<file path="src/rtl/wb_xfer_master.sv">
// ----------------------------------------------------------------------------
// wb_xfer_master: single-outstanding valid/ready -> Wishbone pipelined master
// with bus timeout and status reporting. Optional retry: WB_XFER_RETRY_EN.
// Revision: 1.0
// ----------------------------------------------------------------------------
`default_nettype none

module wb_xfer_master #(
  parameter int ADDR_W    = 32,
  parameter int DATA_W    = 32,
  parameter int TIMEOUT   = 255,
  parameter int MAX_RETRY = 3
) (
  input  logic                clk_i,
  input  logic                rst_i,
  input  logic                req_valid_i,
  output logic                req_ready_o,
  input  logic                req_we_i,
  input  logic [ADDR_W-1:0]   req_adr_i,
  input  logic [DATA_W/8-1:0] req_sel_i,
  input  logic [DATA_W-1:0]   req_dat_i,
  output logic                rsp_valid_o,
  input  logic                rsp_ready_i,
  output logic [DATA_W-1:0]   rsp_dat_o,
  output logic [1:0]          rsp_sts_o,
  output logic                wb_cyc_o,
  output logic                wb_stb_o,
  output logic                wb_we_o,
  output logic [ADDR_W-1:0]   wb_adr_o,
  output logic [DATA_W/8-1:0] wb_sel_o,
  output logic [DATA_W-1:0]   wb_dat_o,
  input  logic [DATA_W-1:0]   wb_dat_i,
  input  logic                wb_ack_i,
  input  logic                wb_err_i,
  input  logic                wb_rty_i,
  input  logic                wb_stall_i
);

  localparam int CNT_W = $clog2(TIMEOUT + 1);
  localparam logic [CNT_W-1:0] CNT_MAX = CNT_W'(TIMEOUT);
  localparam logic [1:0] STS_OK  = 2'b00;
  localparam logic [1:0] STS_ERR = 2'b01;
  localparam logic [1:0] STS_TMO = 2'b10;
  localparam logic [1:0] STS_RTY = 2'b11;

  if (TIMEOUT < 2 || MAX_RETRY < 0) begin : g_param_check
    $error("wb_xfer_master: TIMEOUT must be >= 2 and MAX_RETRY >= 0");
  end

`ifdef WB_XFER_RETRY_EN
  typedef enum logic [2:0] {
    IDLE    = 3'd0,
    STROBE  = 3'd1,
    WAIT    = 3'd2,
    RESP    = 3'd3,
    BACKOFF = 3'd4
  } state_t;
`else
  typedef enum logic [1:0] {
    IDLE   = 2'd0,
    STROBE = 2'd1,
    WAIT   = 2'd2,
    RESP   = 2'd3
  } state_t;
`endif

  state_t           state;
  state_t           state_nxt;
  logic [CNT_W-1:0] cnt;
  logic [CNT_W-1:0] cnt_inc;
  logic             on_bus;
  logic             done;
  logic             expired;
  logic             retry;
  logic [1:0]       sts_term;

  assign req_ready_o = (state == IDLE);

  always_comb begin
    on_bus   = (state == STROBE) || (state == WAIT);
    // A termination only counts once the strobe has actually been issued.
    done     = ((state == STROBE && !wb_stall_i) || state == WAIT) &&
               (wb_ack_i || wb_err_i || wb_rty_i);
    cnt_inc  = (cnt == CNT_MAX) ? cnt : cnt + 1'b1;
    expired  = on_bus && (cnt_inc == CNT_MAX) && !done;
    sts_term = wb_err_i ? STS_ERR : (wb_rty_i ? STS_RTY : STS_OK);
  end

`ifdef WB_XFER_RETRY_EN
  localparam int RTY_W = (MAX_RETRY > 0) ? $clog2(MAX_RETRY + 1) : 1;
  logic [RTY_W-1:0] retry_cnt;

  assign retry = done && !wb_err_i && wb_rty_i && (retry_cnt != RTY_W'(MAX_RETRY));

  always_ff @(posedge clk_i) begin
    if (rst_i) begin
      retry_cnt <= '0;
    end else if (state == IDLE && req_valid_i) begin
      retry_cnt <= '0;
    end else if (retry) begin
      retry_cnt <= retry_cnt + 1'b1;
    end
  end
`else
  assign retry = 1'b0;
`endif

  always_ff @(posedge clk_i) begin
    if (rst_i) begin
      state <= IDLE;
    end else begin
      state <= state_nxt;
    end
  end

  always_comb begin
    state_nxt = state;
    case (state)
      IDLE: begin
        if (req_valid_i) state_nxt = STROBE;
      end
      STROBE, WAIT: begin
`ifdef WB_XFER_RETRY_EN
        if (retry) state_nxt = BACKOFF;
        else
`endif
        if (done || expired) state_nxt = RESP;
        else if (state == STROBE && !wb_stall_i) state_nxt = WAIT;
      end
      RESP: begin
        if (rsp_ready_i) state_nxt = IDLE;
      end
`ifdef WB_XFER_RETRY_EN
      BACKOFF: state_nxt = STROBE;
`endif
      default: state_nxt = IDLE;
    endcase
  end

  always_ff @(posedge clk_i) begin
    if (rst_i) begin
      wb_cyc_o    <= 1'b0;
      wb_stb_o    <= 1'b0;
      wb_we_o     <= 1'b0;
      wb_adr_o    <= '0;
      wb_sel_o    <= '0;
      wb_dat_o    <= '0;
      rsp_valid_o <= 1'b0;
      rsp_dat_o   <= '0;
      rsp_sts_o   <= STS_OK;
      cnt         <= '0;
    end else begin
      wb_cyc_o    <= (state_nxt == STROBE) || (state_nxt == WAIT);
      wb_stb_o    <= (state_nxt == STROBE);
      rsp_valid_o <= (state_nxt == RESP);
      // Counter restarts whenever cyc rises, including after a backoff gap.
      cnt <= (on_bus && (state_nxt == STROBE || state_nxt == WAIT)) ? cnt_inc : '0;
      if (state == IDLE && req_valid_i) begin
        wb_we_o  <= req_we_i;
        wb_adr_o <= req_adr_i;
        wb_sel_o <= req_sel_i;
        wb_dat_o <= req_dat_i;
      end
      if (done && !retry) begin
        rsp_sts_o <= sts_term;
        rsp_dat_o <= (!wb_err_i && !wb_rty_i && !wb_we_o) ? wb_dat_i : '0;
      end else if (expired) begin
        rsp_sts_o <= STS_TMO;
        rsp_dat_o <= '0;
      end
    end
  end

endmodule

`default_nettype wire

</file>
<file path="config.mk">
export PLATFORM = asap7
export DESIGN_NAME = wb_xfer_master
export DESIGN_NICKNAME = d
export VERILOG_FILES = /design/src/rtl/wb_xfer_master.sv
export SDC_FILE = /design/constraint.sdc
export NUM_CORES = 1
export LEC_CHECK = 0
export BUFFER_PORTS_ARGS = -buffer_cell BUFx2_ASAP7_75t_R
export CORE_AREA = 1 1 13.6 13.8
export CORNER = TC
export CTS_CLUSTER_DIAMETER = 25
export DETAILED_ROUTE_END_ITERATION = 8
export DIE_AREA = 0 0 14.6 14.8
export PLACE_DENSITY = 0.8
export SYNTH_ARGS = -nofsm -noshare
export SYNTH_HDL_FRONTEND = slang
export SYNTH_SLANG_ARGS = --single-unit
export TNS_END_PERCENT = 1
</file>
<file path="constraint.sdc">
# times in ps, capacitances in fF
create_clock -name clk_i -period 320 [get_ports clk_i]
set_input_delay 32 -clock clk_i [delete_from_list [all_inputs] [get_ports clk_i]]
set_output_delay 32 -clock clk_i [all_outputs]
set_load 2 [all_outputs]
</file>
==> results of run 1 <==
## synth_stat cells
master / count / area, um2
BUFx2: 35 / 2.55
OAI21x1: 2 / 0.233
OA21x2: 7 / 0.714
NOR2x1: 3 / 0.262
OA211x2: 71 / 8.28
OR5x1: 1 / 0.117
AND3x1: 5 / 0.437
BUFx6f: 2 / 0.292
AND2x2: 39 / 3.41
AND2x4: 1 / 0.146
OA22x2: 1 / 0.146
AO32x1: 32 / 3.73
AO221x1: 1 / 0.146
AND5x1: 1 / 0.117
AOI211x1: 2 / 0.350
OR5x2: 1 / 0.131
NOR3x1: 3 / 0.481
BUFx3: 2 / 0.175
INVx1: 118 / 5.16
OR4x1: 3 / 0.306
DFFHQNx1: 116 / 33.8
NAND2x1: 5 / 0.437
AND3x2: 1 / 0.102
OR3x1: 4 / 0.350
AO21x1: 8 / 0.700
XOR2x2: 2 / 0.321
OR2x2: 70 / 6.12
XNOR2x2: 1 / 0.160
## logic make-up after synthesis
logic type | Yosys count
AOI/OAI and AO/OA | 124
buffers and inverters | 157
DFF | 116
and+or+nand+nor | 137
xor gates and xnor gates | 3
## stage by stage
| stage | util (%) | TNS [ps] | cell area, um2 | worst slack, ps |
|---|---|---|---|---|
| 4_1_cts | 65.7 | 0 | 104 | 3.31 |
| 3_5_place_dp | 54.4 | 0 | 86.5 | 8.07 |
| 5_1_grt | 65.9 | 0 | 105 | 0.0530 |
| 2_1_floorplan | - | -12.4 | 69.3 | -6.26 |
| 3_3_place_gp | 54.4 | 0 | 86.5 | 14.7 |
| 6_report | 65.9 | 0 | 105 | 8.01 |
## registers in the layout, summed over array words and instances, names as in the netlist, 2 cells and up
register	cells
rsp_dat_o	32
wb_adr_o	32
rsp_sts_o	2
wb_sel_o	4
cnt	8
wb_dat_o	32
state	2
## area by class of cell
class	instances	area [um2]	share of cell area (%)
clock inverters	5	0.423	0.403
well taps	94	2.74	2.62
multi-input cells	264	27.3	26.0
repair buffers	413	30.6	29.2
clock buffers	27	4.81	4.59
inverters	118	5.18	4.94
flip-flops and latches	116	33.8	32.3
## layout by cell type (no fill, tap or decap), types with 2 or more instances in the layout
cell type and count:
AND2x2 38, AND2x4 2, AND3x1 5, AO21x1 8, AO32x1 32, AOI211x1 2, BUFx10 18, BUFx2 398
BUFx3 17, BUFx4f 2, BUFx6f 3, DFFHQNx1 116, INVx1 117, INVx3 3, INVx5 2, NAND2x1 5
NOR2x1 3, NOR3x1 3, OA211x2 71, OA21x2 7, OAI21x1 2, OR2x2 70, OR3x1 4, OR4x1 3
XOR2x2 2
## worst max-delay path: cells and delay by family (launching register included)
family / cells / cell delay [ps]
AOI/OAI and AO/OA: 2 / 72
DFF: 1 / 60
and+or+nand+nor: 4 / 174
## power groups by stage
stage / Clock, mW / Sequential, mW / Combinational [mW]
after floorplan: 0 / 0.500 / 0.159
after global placement: 0 / 0.502 / 0.224
after detailed placement: 0 / 0.502 / 0.227
after CTS: 0.493 / 0.490 / 0.264
after global routing: 0.507 / 0.491 / 0.281
final: 0.490 / 0.490 / 0.271
## final timing paths
path / endpoint / slack (ps) / cells after the start
hold / removal: state[1]$_SDFF_PP0_ / 2 / 4
hold reg to reg: rsp_sts_o[1]$_SDFFE_PP0P_ / 67 / 2
setup reg to reg: wb_stb_o$_SDFF_PP0_ / 8 / 6
setup / recovery: wb_stb_o$_SDFF_PP0_ / 8 / 6
## per-layer routing
metal	global-route usage, %	vias up	part of all wire [%]
M7	0	-	0
M6	0	0	0
M5	4.54	0	6.1
M4	5.67	120	13
M3	22.5	515	49
M2	20.7	3281	32
M1	-	2543	-
## timing repair
item	CTS	global route
resized for setup	0	2
endpoints found under the setup margin	0	23
endpoints found under the hold margin	106	5
hold buffers	173	5
==> impl_results.md, run 1 <==
* Area Overhead vs Synth at 51.4%
* Clock buffer depth at 2
* Initial Util at 43.5%
* Clk_skew at 6.90 ps
* M2 wire length at 622 um
* Crit path max fanout at 5
* Minimum clock period at 312 ps
* Clk sinks at 116
* Peak Freq at 3210 MHz
* Post-Syn Area at 69.2 um2
* Max VDD drop at 4.24 mV
* Clock power share at 39.2%
* Reg2reg start: cnt[1]$_SDFF_PP0_
* NetSw at 0.310 mW
* Starting DRT DRC Count at 237
* IO Port Bufs at 215
* CP Capture Type: register
* Crit. Startpoint: cnt[1]$_SDFF_PP0_
* Fin crit share at 97.5%
* Slew Limit Headroom at 61.8%
* CP max-delay cell: OR5x2
* DIE HEIGHT at 14.8 um
* Post-CTS Setup Repair Bufs at 0
* Adder-cell share of the synthesized area at 0%
* Sequential-to-total area share from yosys stat at 48.9%
* Crit path required time at 397 ps
* Cell mode on critical path: AND2x4
* #FFs+latches synth at 116
* Pleak at 100 nW
* Critical path class: reg2reg
* Clock root cell: BUFx4
* Hold Crit Class: in2reg
* Crit start category: register
* Hold WS at 2.06 ps
* Hold Fails Final Rpt at 0
* Nets@finish at 1039
* Max Slew Vio Count at 0
* Pint at 0.940 mW
* DR vias at 6459
* CTS H-tree depth at 4
* Fraction of layout cells with a size suffix above 1 at 67.9%
* Final GP Congestion at 0.604
* Power share of the combinational group at 21.6%
* M3 wire len at 963 um
* Drt pass-1 iters at 4
* Row cnt at 47
* Launch point of the worst hold path: rst_i
* Main combinational cell family by area after synthesis: compound AO/OA/AOI/OAI gates
* Synth Net Count at 646
* Total Routed Length at 1970 um
* First-pass GRT wire length at 3000 um
* Avg WL per Cell at 1.90 um
* Total power at 1.25 mW
* Vias in the first global route at 6424
* Worst-Margin Slew at 122 ps
* Largest net degree at the start of global routing at 57
* Status: finished, final reports clean
* Clock-pin slew on the worst setup and hold paths at 14 ps
* Die width at 14.6 um
* Latest clock arrival within the worst-skew pair at 83 ps
* Inst Count DP at 827
* Post-Syn Instances at 537
* CP arrival at 389 ps
* Post-synthesis xor/xnor area fraction at 0.695%
* Core footprint at 159 um2
* Inserted Diodes at 0
* DR WL M4 at 266 um
* Antenna viol nets, final at 0
* DR DRC count at 0
* CTS tree: done
* YS warnings at 1
* Gr usage total at 10.9%
* Final Setup Violations at 0
* Fin cells at 1037
* Power per cell area at 11900 nW/um2
* Switching share of power at 24.8%
* Post-synthesis simple-gate area fraction at 17.9%
* Library cells used by synthesis at 28
* I/O pin total at 216
* Avg Cell Area, Syn at 0.129 um2
* CP cell instances: OR5x1, OA21x2, OR5x2, AND2x4, AO221x1, AND2x4
* RSZ-0062 raised after global routing: false
* CTS buffer count at 17
* Compound-Gate Fraction of Synth Area at 20.7%
* Max incr delay on CP at 61 ps
* GRT overflow at 0
* Fillers at 669
* Seq pwr share at 39.2%
* Vias per inst at 6.23
* Number of max-cap violations at 0
* Die area at 216 um2
* DP HPWL at 1210 um
No activity file was read; power rests on OpenSTA's default activity.
==> run 2, diff against run 1 <==
--- a/config.mk
+++ b/config.mk
@@ -5,13 +5,14 @@
 export SDC_FILE = /design/constraint.sdc
 export NUM_CORES = 1
 export LEC_CHECK = 0
+export ABC_AREA = 1
 export BUFFER_PORTS_ARGS = -buffer_cell BUFx2_ASAP7_75t_R
-export CORE_AREA = 1 1 13.6 13.8
+export CORE_AREA = 1 1 13.7 13.9
 export CORNER = TC
 export CTS_CLUSTER_DIAMETER = 25
 export DETAILED_ROUTE_END_ITERATION = 8
-export DIE_AREA = 0 0 14.6 14.8
-export PLACE_DENSITY = 0.8
+export DIE_AREA = 0 0 14.7 14.9
+export PLACE_DENSITY = 0.82
 export SYNTH_ARGS = -nofsm -noshare
 export SYNTH_HDL_FRONTEND = slang
 export SYNTH_SLANG_ARGS = --single-unit
==> run 2 against run 1 <==
  * The run now ends with negative setup slack unresolved
  * Critical endpoint is now rsp_dat_o[12]$_SDFFE_PP0P_
  * Critical path type unchanged
  * Combinational power up 23%
  * Setup slack worse by 8.0 ps
  * Register-to-register slack worse by 8 ps
  * Fmax down 2.5%
  * Final cell count up 5.2%
  * Count of clock-buffer cells in the layout up 1
  * Clock skew down 2.0 ps
  * Die area up 1.4%
==> impl_results.md, run 2 <==
* Status: finished, violations left
* Failing checks: negative setup slack
* Commonest non-fill, non-tap cell in the layout: BUFx2
* FF-to-FF path depth at 10
* Crit path max fanout at 33
* Async SR Flop Fraction at 0%
* Vias in the first global route at 6507
* Hold Fails Final Rpt at 0
* Clk sinks at 116
* Final GP Congestion at 0.554
* Die area at 219 um2
* IO Port Bufs at 215
* Ranking of synthesized cells by area: DFFHQNx1, OA21x2, INVx1
* CP Capture Type: register
* Fin cells at 1091
* Total Routed Length at 1990 um
* Max VDD drop at 4.65 mV
* Die width at 14.7 um
* Fin crit share at 100%
* Total power at 1.39 mW
* Library cells used by synthesis at 21
* I/O pin total at 216
* Hold WS at 5.39 ps
* First-pass GRT wire length at 3140 um
* Starting DRT DRC Count at 183
* Synth cell count leaders: OA21x2, INVx1, DFFHQNx1
* Largest net degree at the start of global routing at 70
* Gr usage total at 11.2%
* Final Core Density at 69.1%
* Top-area cell type share of the netlist area at 46.4%
* Most frequent cell after synthesis: OA21x2
* Family with the most delay on the worst path: simple AND/OR/NAND/NOR gates
* M4 Use GR at 6.56%
* Pleak at 109 nW
* Antenna viol nets, final at 0
* Grt peak-use layer: M2
* #FFs+latches synth at 116
* Core footprint at 160 um2
* Vias per inst at 6.08
* Setup TNS at -0.0296 ps
* Hold path cells at 3
* Inst Count DP at 884
* Most frequent cells in the layout: BUFx2, OA21x2, INVx1
* Worst-Margin Slew at 112 ps
* Avg Cell Area, Syn at 0.126 um2
* Hold Crit Class: in2reg
* Sequential-to-total area share from yosys stat at 46.4%
* Power per cell area at 12500 nW/um2
* GRT overflow at 0
* DP HPWL at 1230 um
* Clk_skew at 4.94 ps
* Minimum clock period at 320 ps
* Row cnt at 47
* YS warnings at 1
* Clock root cell: BUFx4
* Fillers at 701
* Nets@finish at 1094
* Post-route cell area at 111 um2
* Crit path buffers/inverters at 2
* Slack of the critical path at -0.0296 ps
* Slew Limit Headroom at 65.0%
* Max incr delay on CP at 64 ps
* RSZ-0062 raised after global routing: true
* Synth Net Count at 689
* WP depth at 10
* Post-Syn Area at 73.0 um2
* CP arrival at 388 ps
* Max Slew Vio Count at 0
* Avg WL per Cell at 1.82 um
* Initial Util at 45.5%
* CP cell instances: NOR2x2, NAND2x2, NOR2x2, BUFx6f, OAI21x1, NOR3x1, AOI21x1, BUFx6f, AO32x1, AND2x2
* Dpl cell area at 91.9 um2
* Final Setup Violations at 1
* DIE HEIGHT at 14.9 um
* Drt pass-1 iters at 4
* CTS tree: done
* CP max-delay cell: DFFHQNx1
* Regs by FF count: rsp_dat_o (32), wb_adr_o (32), wb_dat_o (32)
* Crit start category: register
* Clock buffer depth at 2
* Area Overhead vs Synth at 51.9%
* Main synth FF type: DFFHQNx1
* M2 Use GR at 22.3%
* Latest clock arrival within the worst-skew pair at 82 ps
* Peak Freq at 3120 MHz
* Setup WS pre-CTS at 0.135 ps
* CTS buffer count at 17
* DR vias at 6635
* Cell taking the most area after synthesis: DFFHQNx1
* M3 GRT Util at 22.3%
* Fraction of layout cells with a size suffix above 1 at 64.7%
* Clock-pin slew on the worst setup and hold paths at 14 ps
* DR DRC count at 0
* Crit path required time at 388 ps
* Flop-to-flop setup slack at -0.03 ps
* CTS H-tree depth at 4
* Inserted Diodes at 0
* Post-Syn Instances at 580
* Number of max-cap violations at 0
* Critical path class: reg2reg
==> run 2: layer usage <==
layer	wire, um	vias to the layer above
M6	0	0
M4	290	107
M2	658	3387
M3	951	477
M1	-	2664
M7	0	-
M5	86	0
==> run 2: path summary, 6_finish.rpt <==
| check | start | end |
|---|---|---|
| worst min-delay path | wb_rty_i | rsp_sts_o[1]$_SDFFE_PP0P_ |
| worst max-delay path | cnt[1]$_SDFF_PP0_ | rsp_dat_o[12]$_SDFFE_PP0P_ |
| worst min register to register | rsp_sts_o[1]$_SDFFE_PP0P_ | rsp_sts_o[1]$_SDFFE_PP0P_ |
| worst max register to register | cnt[1]$_SDFF_PP0_ | rsp_dat_o[12]$_SDFFE_PP0P_ |
==> run 2: area by class of cell <==
type	count	area (um2)	share of cell area, %
repair buffers	422	31.8	28.7
well taps	94	2.74	2.47
clock inverters	3	0.219	0.197
flip-flops and latches	116	33.8	30.5
clock buffers	28	5.74	5.18
multi-input cells	300	30.9	27.9
inverters	128	5.63	5.08
==> run 2: power breakdown <==
group	switching, mW	internal, mW	total [mW]
logic	0.162	0.170	0.332
clock network	0.182	0.372	0.554
registers	0.0128	0.491	0.504
total	0.356	1.03	1.39
==> run 2: worst min-delay path, delay by kind of cell <==
family                 cells  cell delay, ps
AOI/OAI and AO/OA          2              50
buffers and inverters      1              16
==> run 2: repair_timing <==
| item | 4_1_cts | 5_1_grt |
|---|---|---|
| setup buffers | 2 | 1 |
| pin swaps | 2 | 4 |
| gates resized for setup | 0 | 1 |
| endpoints found under the setup margin | 8 | 30 |
| hold endpoints to repair | 102 | 1 |
| hold buffers | 172 | 1 |
==> run 2: cells by family (layout without fill, tap and decap cells) <==
kind of cell	after synthesis	in the layout	synth area share, %
compound gates	198	198	28.3
xor+xnor	2	2	0.440
buf+inv	164	581	11.4
flops	116	116	46.4
simple gates	100	100	13.6
==> run 3, diff against run 2 <==
==> constraint.sdc (replaced) <==
# times in ps, capacitances in fF
create_clock -name clk_i -period 320 [get_ports clk_i]
set_input_delay 48 -clock clk_i [delete_from_list [all_inputs] [get_ports clk_i]]
set_output_delay 48 -clock clk_i [all_outputs]
set_load 2 [all_outputs]
==> run 3 against run 2 <==
  * The run now ends clean
  * Final cell count is 9.0% lower
  * Count of clock-buffer cells in the layout up 1
  * Utilization down 4.3 points
  * Fmax rose by 0.17%
  * Highest routed layer unchanged
  * Hold slack lost 0.11 ps
  * Routed wire length fell by 10%
==> impl_results.md, run 3 (same netlist as run 2, synthesis figures left out) <==
* CTS H-tree depth at 4
* Sequential cell area at 33.8 um2
* Fraction of layout cells with a size suffix above 1 at 60.8%
* Cell mode on critical path: AOI21x1
* CTS buffer count at 17
* Nets@finish at 996
* CP cell instances: NOR2x2, NAND2x2, NOR2x2, BUFx3, OAI21x1, NOR2x1, AOI21x1, NAND2x1, AOI21x1, AOI21x1, BUFx3, NOR3x1
* Drt pass-1 iters at 3
* FF-to-FF path depth at 12
* Crit start category: register
* Fillers at 777
* Crit path required time at 389 ps
* CP arrival at 388 ps
* DP HPWL at 1210 um
* Inst Count DP at 883
* Reg2reg end: cnt[0]$_SDFF_PP0_
* Clk_skew at 4.73 ps
* DR DRC count at 0
* Total Routed Length at 1780 um
* Number of max-cap violations at 0
* Commonest non-fill, non-tap cell in the layout: BUFx2
* Hold EP: wb_dat_o[20]$_SDFFE_PP0P_
* Fin cells at 993
* DIE HEIGHT at 14.9 um
* I/O pin total at 216
* Die width at 14.7 um
* Dpl cell area at 91.9 um2
* Vias per inst at 6.15
* Crit path max fanout at 6
* Worst-Margin Slew at 108 ps
* IO Port Bufs at 215
* Die area at 219 um2
* CP Capture Type: register
* Minimum clock period at 319 ps
* Peak Freq at 3130 MHz
* Fin crit share at 99.8%
* Avg WL per Cell at 1.79 um
* Largest net degree at the start of global routing at 40
* Regs by FF count: rsp_dat_o (32), wb_adr_o (32), wb_dat_o (32)
* Launch point of the worst hold path: req_dat_i[20]
* Antenna viol nets, final at 0
* Area Overhead vs Synth at 42.5%
* Gr usage total at 9.81%
* DR vias at 6110
* Row cnt at 47
* Clock-pin slew on the worst setup and hold paths at 16 ps
* Vias in the first global route at 5903
* Clock root cell: BUFx4
* Hold Fails Final Rpt at 0
* Max VDD drop at 6.05 mV
* Final GP Congestion at 0.553
* Hold path cells at 3
* CP max-delay cell: DFFHQNx1
* GRT overflow at 0
* Max Slew Vio Count at 0
* Most frequent cells in the layout: BUFx2, OA21x2, INVx1
* Core footprint at 160 um2
* CTS tree: done
* Final Setup Violations at 0
* Inserted Diodes at 0
* Flop-to-flop setup slack at 0.5 ps
* Critical path class: reg2reg
* Clk sinks at 116
* Setup TNS at 0 ps
* Pleak at 103 nW
* Status: finished, final reports clean
* First-pass GRT wire length at 2790 um
* RSZ-0062 raised after global routing: true
* Reg2reg start: cnt[1]$_SDFF_PP0_
* Post-route cell area at 104 um2
* Max incr delay on CP at 62 ps
* Initial Util at 45.5%
* Multi-input logic area at 30.9 um2
* Starting DRT DRC Count at 138
* Slew Limit Headroom at 66.3%
* Clock buffer depth at 2
* Power per cell area at 13300 nW/um2
* Hold Crit Class: in2reg
* Latest clock arrival within the worst-skew pair at 81 ps
[run 3: cell count changes in the layout (fill, tap and decap cells not counted)]
cell	delta
BUFx3	+3
INVx5	+1
INVx3	-2
BUFx6f	+1
BUFx10	+2
BUFx2	-100
BUFx4f	-3
[run 3: layer usage]
layer	track usage [%]	vias to the layer above	routed length (um)
M4	6.50	100	275
M6	0	0	0
M5	3.70	0	86
M1	-	2468	-
M7	0	-	0
M2	20.1	3073	635
M3	18.2	469	782
[run 3: critical path: cells and delay by family, from the launching register on]
family | cells | cell delay, ps
AOI/OAI and AO/OA | 4 | 67
DFF | 1 | 62
buffers and inverters | 2 | 54
and+or+nand+nor | 6 | 120
[run 3: worst max-delay path by stage]
stage / startpoint / end / cells past startpoint
6_report: cnt[1]$_SDFF_PP0_ / cnt[0]$_SDFF_PP0_ / 12
5_1_grt: cnt[1]$_SDFF_PP0_ / cnt[4]$_SDFF_PP0_ / 12
3_5_place_dp: cnt[1]$_SDFF_PP0_ / cnt[6]$_SDFF_PP0_ / 12
3_3_place_gp: cnt[2]$_SDFF_PP0_ / cnt[6]$_SDFF_PP0_ / 12
4_1_cts: cnt[2]$_SDFF_PP0_ / cnt[4]$_SDFF_PP0_ / 12
2_1_floorplan: cnt[2]$_SDFF_PP0_ / cnt[1]$_SDFF_PP0_ / 11
[run 3: where the power goes]
| part | total [mW] | switching [mW] | internal [mW] |
|---|---|---|---|
| registers | 0.503 | 0.0120 | 0.491 |
| logic | 0.313 | 0.155 | 0.157 |
| clock network | 0.567 | 0.181 | 0.387 |
[run 3: layout make-up]
class | count | share of cell area [%]
clock buffer | 29 | 5.72
clock inverter | 2 | 0.168
inverter | 128 | 5.41
multi-input combinational | 300 | 29.7
sequential | 116 | 32.5
tap | 94 | 2.64
timing repair buffer | 324 | 23.8
[run 3: per-stage QoR]
step | total power, mW | hold slack, ps | setup WS (ps) | util, %
after floorplan | 0.719 | 44.1 | -16.3 | -
after global placement | 0.806 | 70.3 | 4.80 | 57.3
after detailed placement | 0.808 | 70.4 | -1.59 | 57.3
after CTS | 1.38 | 4.09 | 1.64 | 64.5
after global routing | 1.42 | 1.40 | -12.0 | 64.9
final | 1.38 | 5.29 | 0.520 | 64.9
[run 3: what timing repair did]
action / 4_1_cts / 5_1_grt
endpoints found under the hold margin: 71 / 0
gates resized for setup: 1 / 2
endpoints found under the setup margin: 8 / 45
setup buffers: 2 / 5
hold buffers: 71 / 0
gates cloned: 0 / 1
pin swaps: 2 / 11
